[config.mk]
export PLATFORM = ihp-sg13g2
export DESIGN_NAME = ifid_queue
export DESIGN_NICKNAME = d
export VERILOG_FILES = /design/src/rtl/mips_pkg.sv /design/src/rtl/ifq_mem.sv /design/src/rtl/ifid_queue.sv
export SDC_FILE = /design/constraint.sdc
export NUM_CORES = 1
export LEC_CHECK = 0
export BUFFER_PORTS_ARGS = -buffer_cell sg13g2_buf_2
export CORE_MARGIN = 17
export CORE_UTILIZATION = 50
export CTS_CLUSTER_DIAMETER = 100
export DETAILED_ROUTE_END_ITERATION = 6
export PLACE_DENSITY = 0.69
export SYNTH_ARGS = -nofsm -noshare
export SYNTH_HDL_FRONTEND = slang
export SYNTH_SLANG_ARGS = --single-unit
export TNS_END_PERCENT = 5
[constraint.sdc]
create_clock -name clk -period 1.55 [get_ports clk]
set_input_delay 0.155 -clock clk [delete_from_list [all_inputs] [get_ports clk]]
set_output_delay 0.155 -clock clk [all_outputs]
set_load 0.02 [all_outputs]
[src/rtl/mips_pkg.sv]
// Shared definitions for the MIPS pipeline front end.
// Holds the NOP encoding, the fetch-queue entry layout and its default depth.
package mips_pkg;

    localparam logic [31:0] NOP_INSTR = 32'h0000_0000;
    localparam int          IFQ_DEPTH = 4;

    typedef struct packed {
        logic [31:0] instr;
        logic [31:0] pcplus4;
    } ifq_entry_t;

endpackage

[src/rtl/ifq_mem.sv]
// Storage array for the fetch/decode queue: DEPTH x 64 bits, no reset.
// Ports: clk, we/waddr/wdata (synchronous write), raddr/rdata (async read).
module ifq_mem
    import mips_pkg::*;
#(
    parameter int DEPTH = IFQ_DEPTH,
    parameter int AW    = $clog2(DEPTH)
) (
    input  logic          clk,
    input  logic          we,
    input  logic [AW-1:0] waddr,
    input  ifq_entry_t    wdata,
    input  logic [AW-1:0] raddr,
    output ifq_entry_t    rdata
);

    ifq_entry_t mem [DEPTH];

    always_ff @(posedge clk) begin
        if (we) begin
            mem[waddr] <= wdata;
        end
    end

    assign rdata = mem[raddr];

endmodule

[src/rtl/ifid_queue.sv]
// Circular instruction queue between fetch and decode, flushed on PCSrc.
// Ports: clk, rst, instrF/pcplus4F/validF, StallF, PCSrc, StallD, instrD/pcplus4D/validD.
module ifid_queue
    import mips_pkg::*;
#(
    parameter int DEPTH = IFQ_DEPTH
) (
    input  logic        clk,
    input  logic        rst,
    input  logic [31:0] instrF,
    input  logic [31:0] pcplus4F,
    input  logic        validF,
    output logic        StallF,
    input  logic        PCSrc,
    input  logic        StallD,
    output logic [31:0] instrD,
    output logic [31:0] pcplus4D,
    output logic        validD
);

    localparam int           AW       = $clog2(DEPTH);
    localparam logic [AW:0]  FULL_CNT = (AW+1)'(DEPTH);

    logic [AW-1:0] wr_ptr;
    logic [AW-1:0] rd_ptr;
    logic [AW:0]   count;
    logic          empty;
    logic          full;
    logic          push;
    logic          pop;
    ifq_entry_t    wr_entry;
    ifq_entry_t    rd_entry;

    assign empty = (count == '0);
    assign full  = (count == FULL_CNT);

    // Flush kills both the incoming fetch and the outgoing decode slot.
    assign push = validF && !full && !PCSrc;
    assign pop  = !empty && !StallD && !PCSrc;

    assign wr_entry.instr   = instrF;
    assign wr_entry.pcplus4 = pcplus4F;

    ifq_mem #(
        .DEPTH (DEPTH),
        .AW    (AW)
    ) u_mem (
        .clk   (clk),
        .we    (push),
        .waddr (wr_ptr),
        .wdata (wr_entry),
        .raddr (rd_ptr),
        .rdata (rd_entry)
    );

    always_ff @(posedge clk) begin
        if (rst || PCSrc) begin
            wr_ptr <= '0;
            rd_ptr <= '0;
            count  <= '0;
        end else begin
            if (push) begin
                wr_ptr <= wr_ptr + 1'b1;
            end
            if (pop) begin
                rd_ptr <= rd_ptr + 1'b1;
            end
            if (push && !pop) begin
                count <= count + 1'b1;
            end else if (pop && !push) begin
                count <= count - 1'b1;
            end
        end
    end

    assign StallF   = full;
    assign validD   = !empty;
    assign instrD   = empty ? NOP_INSTR : rd_entry.instr;
    assign pcplus4D = empty ? 32'h0 : rd_entry.pcplus4;

endmodule

==> flow_summary_export.csv, run 1 <==
group,metric,value,unit
logic_synthesis,synth_area_per_cell,29.3,um2
setup_path,worstRegToRegCells,7,
floorplanning,initial_core_util,50.9,%
setup_path,end_kind,"primary output",
floorplanning,n_tap_cell,0,
timing,fin_worst_skew,0.00735,ns
clock_tree,clk_pin_slew,0.02,ns
timing,tightestPinTransition,0.276,ns
timing,fanout_violations,0,
layout,num_antenna_cells,0,
layout,layout_commonest_cell,"tiehi",
layout,fin_cells,1243,
route,dr.pass1.iters,4,
setup_path,crit_end,"instrD[23]",
place,port_buffers,134,
floorplanning,die-area,60000,um2
pwr,powerDensity,670,nW/um2
grt,antenna_found_initial,0,
grt,grt_pass1_wl,56.3,mm
timing,finalCritPeriodShare,92.2,%
layout,fillers,2049,
clock_tree,cts_tree,"done",
clock_tree,cts_made_buffers,43,
timing,whs,0.0688,ns
route,drc,0,
setup_path,worstReg2RegStart,"count[0]",
logic_synthesis,synth_compound_area_share,0.652,%
timing,max_freq,700,MHz
grt,grtUsageTotal,7.92,%
timing,layout_setup_ws,0.121,ns
layout,layout_common_cells,"tiehi (265), dfrbpq_1 (263), mux2_1 (256)",
logic_synthesis,synth_cell_type_count,30,
clock_tree,cts_resized,11,
floorplanning,core,43700,um2
setup_path,worst-setup-path-type,"reg -> out",
pwr,leakage,1.22,uW
grt,grt_max_degree,9,
route,wl,35.8,mm
job,cap_violations,0,
clock_tree,hold_buffers,0,
logic_synthesis,yosys.area_share.simple,3.94,%
logic_synthesis,yosys-mux-area-fraction,31.8,%
clock_tree,root_buffer,"buf_8",
pwr,vdd_drop_max,0.0168,V
timing,rsz0062_at_grt,"no",
clock_tree,htree_num_levels,3,
setup_path,worstPathArrival,1.27,ns
logic_synthesis,netlist_area,22300,um2
clock_tree,clockBufferDepth,3,
logic_synthesis,ys.flop_type,"dfrbpq_1",
grt,gr-total-overflow,0,
clock_tree,cts_setup_buffers,0,
route,drtIter0Drc,185,
layout,area_growth,23.6,%
place,place_inst,1192,
timing,finalCriticalPeriod,1.43,ns
logic_synthesis,ys_warn_count,1,
logic_synthesis,synth-seq-cells,265,
floorplanning,die_h,245,um
logic_synthesis,seq_area_frac_synth,58.3,%
setup_path,r2r_slack,0.21,ns
route,avgRoutedWirePerCell,28.8,um
layout,drive_above_1_share,20.8,%
clock_tree,clock-sinks,265,
min_path,worstHoldPathType,"in -> reg",
route,vias,6823,
place,gp_congestion,0.510,
floorplanning,row_count,55,
logic_synthesis,synth_comb_area_leader,"multiplexers",
grt,grt_pass1_vias,7873,
logic_synthesis,yosys.area_share.xor_xnor,0.196,%
timing,setup_viol,0,
layout,final_nets,1306,
setup_path,crit_path_start_kind,"flop",
timing,maxSlewHeadroom,89.0,%
clock_tree,clk_latency,0.30,ns
logic_synthesis,syn_inst,760,
setup_path,worstPathMaxFanout,8,
floorplanning,ioPinCount,135,
setup_path,required,1.39,ns
floorplanning,die_w,245,um
setup_path,rr_endpoint,"u_mem.mem[1][62]",
place,pre_cts_ws,0.149,ns
status,status,"completed",
pwr,p_total,18400,uW
place,dp_hpwl,26.6,mm
timing,maxSlewViolCount,0,
timing,final-hold-violation-count,0,
route,ant_nets,0,
route,viasPerCell,5.49,
cell families (layout without fill, tap and decap cells):
group | after synthesis | after routing
AO/OA/AOI/OAI | 15 | 15
XOR/XNOR | 3 | 3
buffers and inverters | 61 | 280
flip-flops | 265 | 265
multiplexers | 320 | 320
other | 1 | 265
AND/OR/NAND/NOR | 95 | 95
worst min path at each step:
stage	from	depth (start not counted)	end	slack [ns]
after floorplan	pcplus4F[10]	1	u_mem.mem[1][10]	0.28
after CTS	pcplus4F[15]	2	u_mem.mem[3][15]	0.04
after global placement	u_mem.mem[1][16]	1	u_mem.mem[1][16]	0.31
after detailed placement	u_mem.mem[0][41]	1	u_mem.mem[0][41]	0.31
after global routing	pcplus4F[15]	2	u_mem.mem[0][15]	0.03
final	pcplus4F[15]	2	u_mem.mem[2][15]	0.07
synth_stat cells, types with 2 or more instances:
library cell	n	area (um2)
mux4_1	64	2440
buf_8	24	566
buf_1	16	116
nor2b_1	70	635
buf_16	7	318
inv_1	4	21.8
o21ai_1	7	63.5
nor3_1	2	18.1
or2_1	2	18.1
nand3b_1	2	25.4
nor3_2	2	32.7
nand3_1	2	18.1
nor2_1	9	65.3
xnor2_1	2	29.0
a21oi_1	6	54.4
mux2_1	256	4640
buf_2	8	72.6
dfrbpq_1	265	13000
layout make-up:
class	count	area (um2)	share of cell area (%)
Inverter	5	29.0	0.106
Sequential cell	265	13000	47.2
Clock buffer	50	2070	7.53
Tie cell	265	1920	6.99
Timing Repair Buffer	224	2340	8.51
Multi-Input combinational cell	433	8160	29.6
Clock inverter	1	5.44	0.0198
sequential cells by signal (all words and copies together) (netlist names), named ones only:
register and flops:
u_mem.mem 256, wr_ptr 2, count 3, rd_ptr 2
critical path: stages, from the launching register on:
cell and delay [ns]:
dfrbpq_2 0.22, buf_2 0.24, mux4_1 0.32, nor2b_1 0.09, buf_2 0.10
report_power, final:
group / total [uW] / switching [uW] / internal [uW]
clock: 6300 / 2050 / 4250
sequential: 10600 / 284 / 10400
combinational: 1480 / 521 / 961
routing by layer:
metal / GRT usage [%] / vias up / wire [um] / share of wire [%]
Metal5: 0 / - / 0 / 0
Metal2: 19.2 / 3042 / 19200 / 53
Metal4: 0 / 0 / 164 / 0.46
Metal1: - / 3750 / - / -
Metal3: 13.1 / 31 / 16500 / 46
through the flow:
| stage | util (%) | setup TNS (ns) | instance area (um2) |
|---|---|---|---|
| final | 62.9 | 0 | 27500 |
| after global placement | 58.0 | 0 | 25400 |
| after global routing | 62.9 | 0 | 27500 |
| after floorplan | - | 0 | 24200 |
| after detailed placement | 58.0 | 0 | 25400 |
| after CTS | 62.9 | -0.00707 | 27500 |
Power figures use the tool's default switching activity.
==> run 2: changes to the inputs <==
Settings changed: CORE_UTILIZATION 50 to 30, PLACE_DENSITY 0.69 to 0.44.
==> flow_summary_export.csv, run 2 (synthesis gave the netlist of run 1 again) <==
group,metric,value,unit
status,status,"completed",
pwr,powerDensity,674,nW/um2
setup_path,worstPathArrival,1.29,ns
timing,layout_setup_ws,0.104,ns
timing,finalCritPeriodShare,93.3,%
grt,antenna_found_initial,0,
timing,max_freq,691,MHz
timing,finalCriticalPeriod,1.45,ns
pwr,seqPwrFrac,57.4,%
timing,fin_worst_skew,0.00524,ns
clock_tree,clock-sinks,265,
grt,gr-total-overflow,0,
grt,grtUsageTotal,5.57,%
layout,largest_reg_flops,256,
pwr,switching_share,16.0,%
layout,area_growth,23.6,%
timing,rsz0062_at_grt,"yes",
timing,setup_tns,0,ns
clock_tree,hold_buffers,0,
timing,setup_viol,0,
route,vias,6785,
layout,top_register,"u_mem.mem",
timing,fanout_violations,0,
place,gp_congestion,0.485,
route,ant_nets,0,
layout,num_antenna_cells,0,
setup_path,worstPathMaxFanout,8,
clock_tree,clk_pin_slew,0.03,ns
floorplanning,row_count,71,
floorplanning,n_tap_cell,0,
setup_path,worst-setup-path-type,"reg -> out",
timing,final-hold-violation-count,0,
setup_path,required,1.39,ns
pwr,intPower,15600,uW
job,cap_violations,0,
pwr,p_switching,2960,uW
place,pre_cts_ws,0.0740,ns
clock_tree,root_buffer,"buf_8",
clock_tree,htree_num_levels,3,
place,port_buffers,134,
layout,drive_above_1_share,21.2,%
setup_path,worst-path-buf-inv,3,
clock_tree,cts_tree,"done",
route,avgRoutedWirePerCell,31.9,um
floorplanning,die-area,93900,um2
route,viasPerCell,5.44,
floorplanning,die_w,306,um
setup_path,slowest_stage,"mux4_1",
layout,largest_registers,"u_mem.mem: 256 flops, count: 3 flops",
route,drc,0,
route,drtIter0Drc,171,
route,wl,39.8,mm
floorplanning,ioPinCount,135,
grt,grt_max_degree,9,
clock_tree,cts_made_buffers,43,
pwr,p_comb_share,8.0,%
floorplanning,die_h,306,um
setup_path,path_cells,"buf_2, buf_8, mux4_1, nor2b_1, buf_2",
pwr,power_frac_clock,34.6,%
floorplanning,core,72900,um2
place,dp_hpwl,29.3,mm
clock_tree,clockBufferDepth,3,
setup_path,crit_path_start_kind,"flop",
layout,fin_cells,1248,
setup_path,crit_top_cell,"buf_2",
route,dr.pass1.iters,4,
layout,final_nets,1310,
timing,maxSlewHeadroom,87.5,%
min_path,worstHoldPathType,"in -> reg",
layout,layout_commonest_cell,"tiehi",
setup_path,max_stage_delay,0.25,ns
grt,grt_pass1_wl,59.6,mm
place,place_inst,1194,
pwr,leakage,3.02,uW
setup_path,end_kind,"primary output",
grt,grt_pass1_vias,7895,
floorplanning,initial_core_util,30.5,%
pwr,p_total,18500,uW
timing,tightestPinTransition,0.313,ns
timing,maxSlewViolCount,0,
setup_path,crit_family,"buffers and inverters",
pwr,vdd_drop_max,0.0113,V
layout,layout_common_cells,"tiehi (265), dfrbpq_1 (263), mux2_1 (256)",
clock_tree,clk_latency,0.31,ns
## run 2: changes by cell type in the layout (fill, tap and decap cells not counted), sizes merged
cell,previous run,this run
buf,274,279
## run 2: metrics by stage
step                      instance area [um2]  utilization [%]  hold WS, ns
after floorplan                         24200                -        0.284
after global placement                  25300             34.7        0.308
after detailed placement                25300             34.7        0.309
after CTS                               27400             37.6       0.0113
after global routing                    27500             37.7       0.0132
final                                   27500             37.7       0.0589
## run 2: routing by layer
layer	vias up	routed length, um	global-route usage, %
Metal5	-	0	0
Metal4	0	168	0
Metal3	23	19400	9.98
Metal2	2998	20200	12.5
Metal1	3764	-	-
## run 2: final timing paths
path,from,end,slack (ns),depth (start not counted)
setup / recovery,flop,instrD[10],0.10,5
hold reg to reg,u_mem.mem[3][16],u_mem.mem[3][16],0.31,1
hold / removal,instrF[5],u_mem.mem[1][37],0.06,2
setup reg to reg,count[0],u_mem.mem[0][17],0.14,6
## run 2: worst reg2reg max path: cells and delay by family, from the launching register on
family	cells	stage delay, ns
AO/OA/AOI/OAI	1	0.28
buffers and inverters	2	0.31
flip-flops	1	0.17
multiplexers	1	0.19
AND/OR/NAND/NOR	2	0.34
## run 2: final cells by class
class                           instances  area, um2
Clock buffer                           51       2070
Clock inverter                          1       5.44
Fill cell                            4405      45400
Inverter                                5       29.0
Multi-Input combinational cell        433       8160
Sequential cell                       265      13000
Tie cell                              265       1920
Timing Repair Buffer                  228       2340
## run 2: power groups by stage
stage               clock network [uW]  registers [uW]  logic, uW
detailed placement                   0           10700       1490
floorplan                            0           10600       1160
finish                            6410           10600       1490
global placement                     0           10700       1490
global route                      6790           10700       1640
CTS                               6530           10600       1510
## run 2: what timing repair did
action                                  4_1_cts  5_1_grt
pin swaps                                     1        1
endpoints found under the setup margin       62       60
gates resized for setup                      14       14
setup buffers                                 0        2
==> run 3: changes to the inputs <==
Clock period 1.55 ns to 1.5 ns, I/O delays scaled along.
==> flow_summary_export.csv, run 3 (synthesis gave the netlist of run 1 again) <==
group,metric,value,unit
setup_path,worstPathMaxFanout,8,
setup_path,worst-setup-path-type,"reg -> reg",
layout,layout_common_cells,"tiehi (265), dfrbpq_1 (263), mux2_1 (256)",
grt,gr-total-overflow,0,
setup_path,worstReg2RegStart,"count[0]",
grt,antenna_found_initial,0,
layout,num_antenna_cells,0,
place,place_inst,1194,
timing,finalCritPeriodShare,93.8,%
clock_tree,root_buffer,"buf_8",
setup_path,slowest_stage,"o21ai_1",
place,gp_congestion,0.487,
grt,grtUsageTotal,5.54,%
route,wl,39.7,mm
grt,grt_pass1_vias,7787,
status,status,"completed",
clock_tree,cts_made_buffers,43,
pwr,vdd_drop_max,0.00847,V
setup_path,rr_endpoint,"u_mem.mem[0][34]",
clock_tree,hold_buffers,0,
clock_tree,clk_pin_slew,0.03,ns
timing,fanout_violations,0,
min_path,worstHoldPathCells,2,
route,avgRoutedWirePerCell,31.9,um
job,cap_violations,0,
route,viasPerCell,5.36,
timing,maxSlewHeadroom,87.1,%
route,dr.pass1.iters,4,
timing,rsz0062_at_grt,"yes",
setup_path,r2r_slack,0.09,ns
clock_tree,clockBufferDepth,3,
grt,grt_max_degree,9,
route,vias,6689,
route,wl_metal4,247,um
route,ant_nets,0,
setup_path,worstPathArrival,1.59,ns
setup_path,crit_path_start_kind,"flop",
clock_tree,clock-sinks,265,
floorplanning,n_tap_cell,0,
timing,whs,0.0611,ns
timing,maxSlewViolCount,0,
timing,fin_worst_skew,0.0105,ns
clock_tree,clk_latency,0.31,ns
timing,final-hold-violation-count,0,
setup_path,worstRegToRegCells,6,
setup_path,max_stage_delay,0.29,ns
place,port_buffers,134,
layout,multiInputGateArea,8160,um2
layout,largest_registers,"u_mem.mem: 256 flops, count: 3 flops",
floorplanning,die_h,306,um
floorplanning,core,72900,um2
floorplanning,row_count,71,
route,drc,0,
pwr,p_total,19100,uW
grt,grt_pass1_wl,59.1,mm
layout,seqCellArea,13000,um2
layout,area_growth,23.9,%
floorplanning,ioPinCount,135,
layout,fin_cells,1247,
floorplanning,initial_core_util,30.5,%
floorplanning,die-area,93900,um2
timing,max_freq,710,MHz
layout,layout_commonest_cell,"tiehi",
layout,fillers,4415,
clock_tree,cts_tree,"done",
timing,tightestPinTransition,0.323,ns
route,metal2_length,20.5,mm
min_path,worstHoldPathType,"in -> reg",
place,dp_hpwl,29.2,mm
floorplanning,die_w,306,um
pwr,powerDensity,694,nW/um2
setup_path,path_cells,"nand2b_2, o21ai_1, nand3b_1, buf_8, buf_1, mux2_1",
timing,finalCriticalPeriod,1.41,ns
timing,setup_tns,0,ns
setup_path,required,1.68,ns
route,drtIter0Drc,238,
layout,final_nets,1309,
route,wl_metal3,19.0,mm
layout,largest_reg_flops,256,
layout,top_register,"u_mem.mem",
setup_path,end_kind,"flop",
setup_path,crit_end,"u_mem.mem[0][34]",
setup_path,startpoint,"count[0]",
layout,drive_above_1_share,20.6,%
layout,fin_util,37.8,%
pwr,leakage,3.02,uW
timing,setup_viol,0,
clock_tree,htree_num_levels,3,
==> run 3: cell count changes in the layout (fill, tap and decap cells not counted), sizes merged <==
cell and change:
inv +1, buf -2
==> run 3: through the flow <==
stage / cell area, um2 / worst slack [ns]
CTS: 27400 / 0.00520
detailed placement: 25200 / 0.0746
floorplan: 24200 / 0.324
finish: 27600 / 0.0924
global placement: 25200 / 0.0831
global route: 27600 / -0.00265
==> run 3: critical path: cells and delay by family, from the launching register on <==
kind,cells,cell delay (ns)
flip-flops,1,0.17
AND/OR/NAND/NOR,2,0.32
buffers and inverters,2,0.30
AO/OA/AOI/OAI,1,0.29
multiplexers,1,0.21
==> run 3: per-layer routing <==
layer	vias up	part of all wire (%)	global-route usage, %
Metal1	3759	-	-
Metal4	0	0.62	0
Metal3	22	48	9.76
Metal5	-	0	0
Metal2	2908	52	12.6
==> run 3: cell type report <==
class,count,share of cell area [%]
clock buffers,50,7.52
clock inverters,2,0.0395
inverters,5,0.105
multi-input cells,433,29.6
flip-flops and latches,265,47.1
tie cells,265,6.98
repair buffers,227,8.67
==> run 3: worst min-delay path by stage <==
stage,from,end,slack [ns]
final,pcplus4F[8],u_mem.mem[0][8],0.06
after global routing,instrF[22],u_mem.mem[3][54],0.007
after CTS,pcplus4F[1],u_mem.mem[3][1],0.01
after detailed placement,u_mem.mem[0][52],u_mem.mem[0][52],0.31
after global placement,u_mem.mem[0][36],u_mem.mem[0][36],0.31
after floorplan,pcplus4F[10],u_mem.mem[1][10],0.28
==> run 3: what timing repair did <==
item / CTS / global route
gates resized for setup: 23 / 23
setup buffers: 1 / 0
pin swaps: 1 / 1
setup endpoints to repair: 60 / 54
gates cloned: 0 / 0
endpoints found under the hold margin: 0 / 0
==> run 3: report_power, final <==
| part | internal (uW) | switching [uW] |
|---|---|---|
| registers | 10700 | 286 |
| clock network | 4400 | 2200 |
| logic | 992 | 544 |
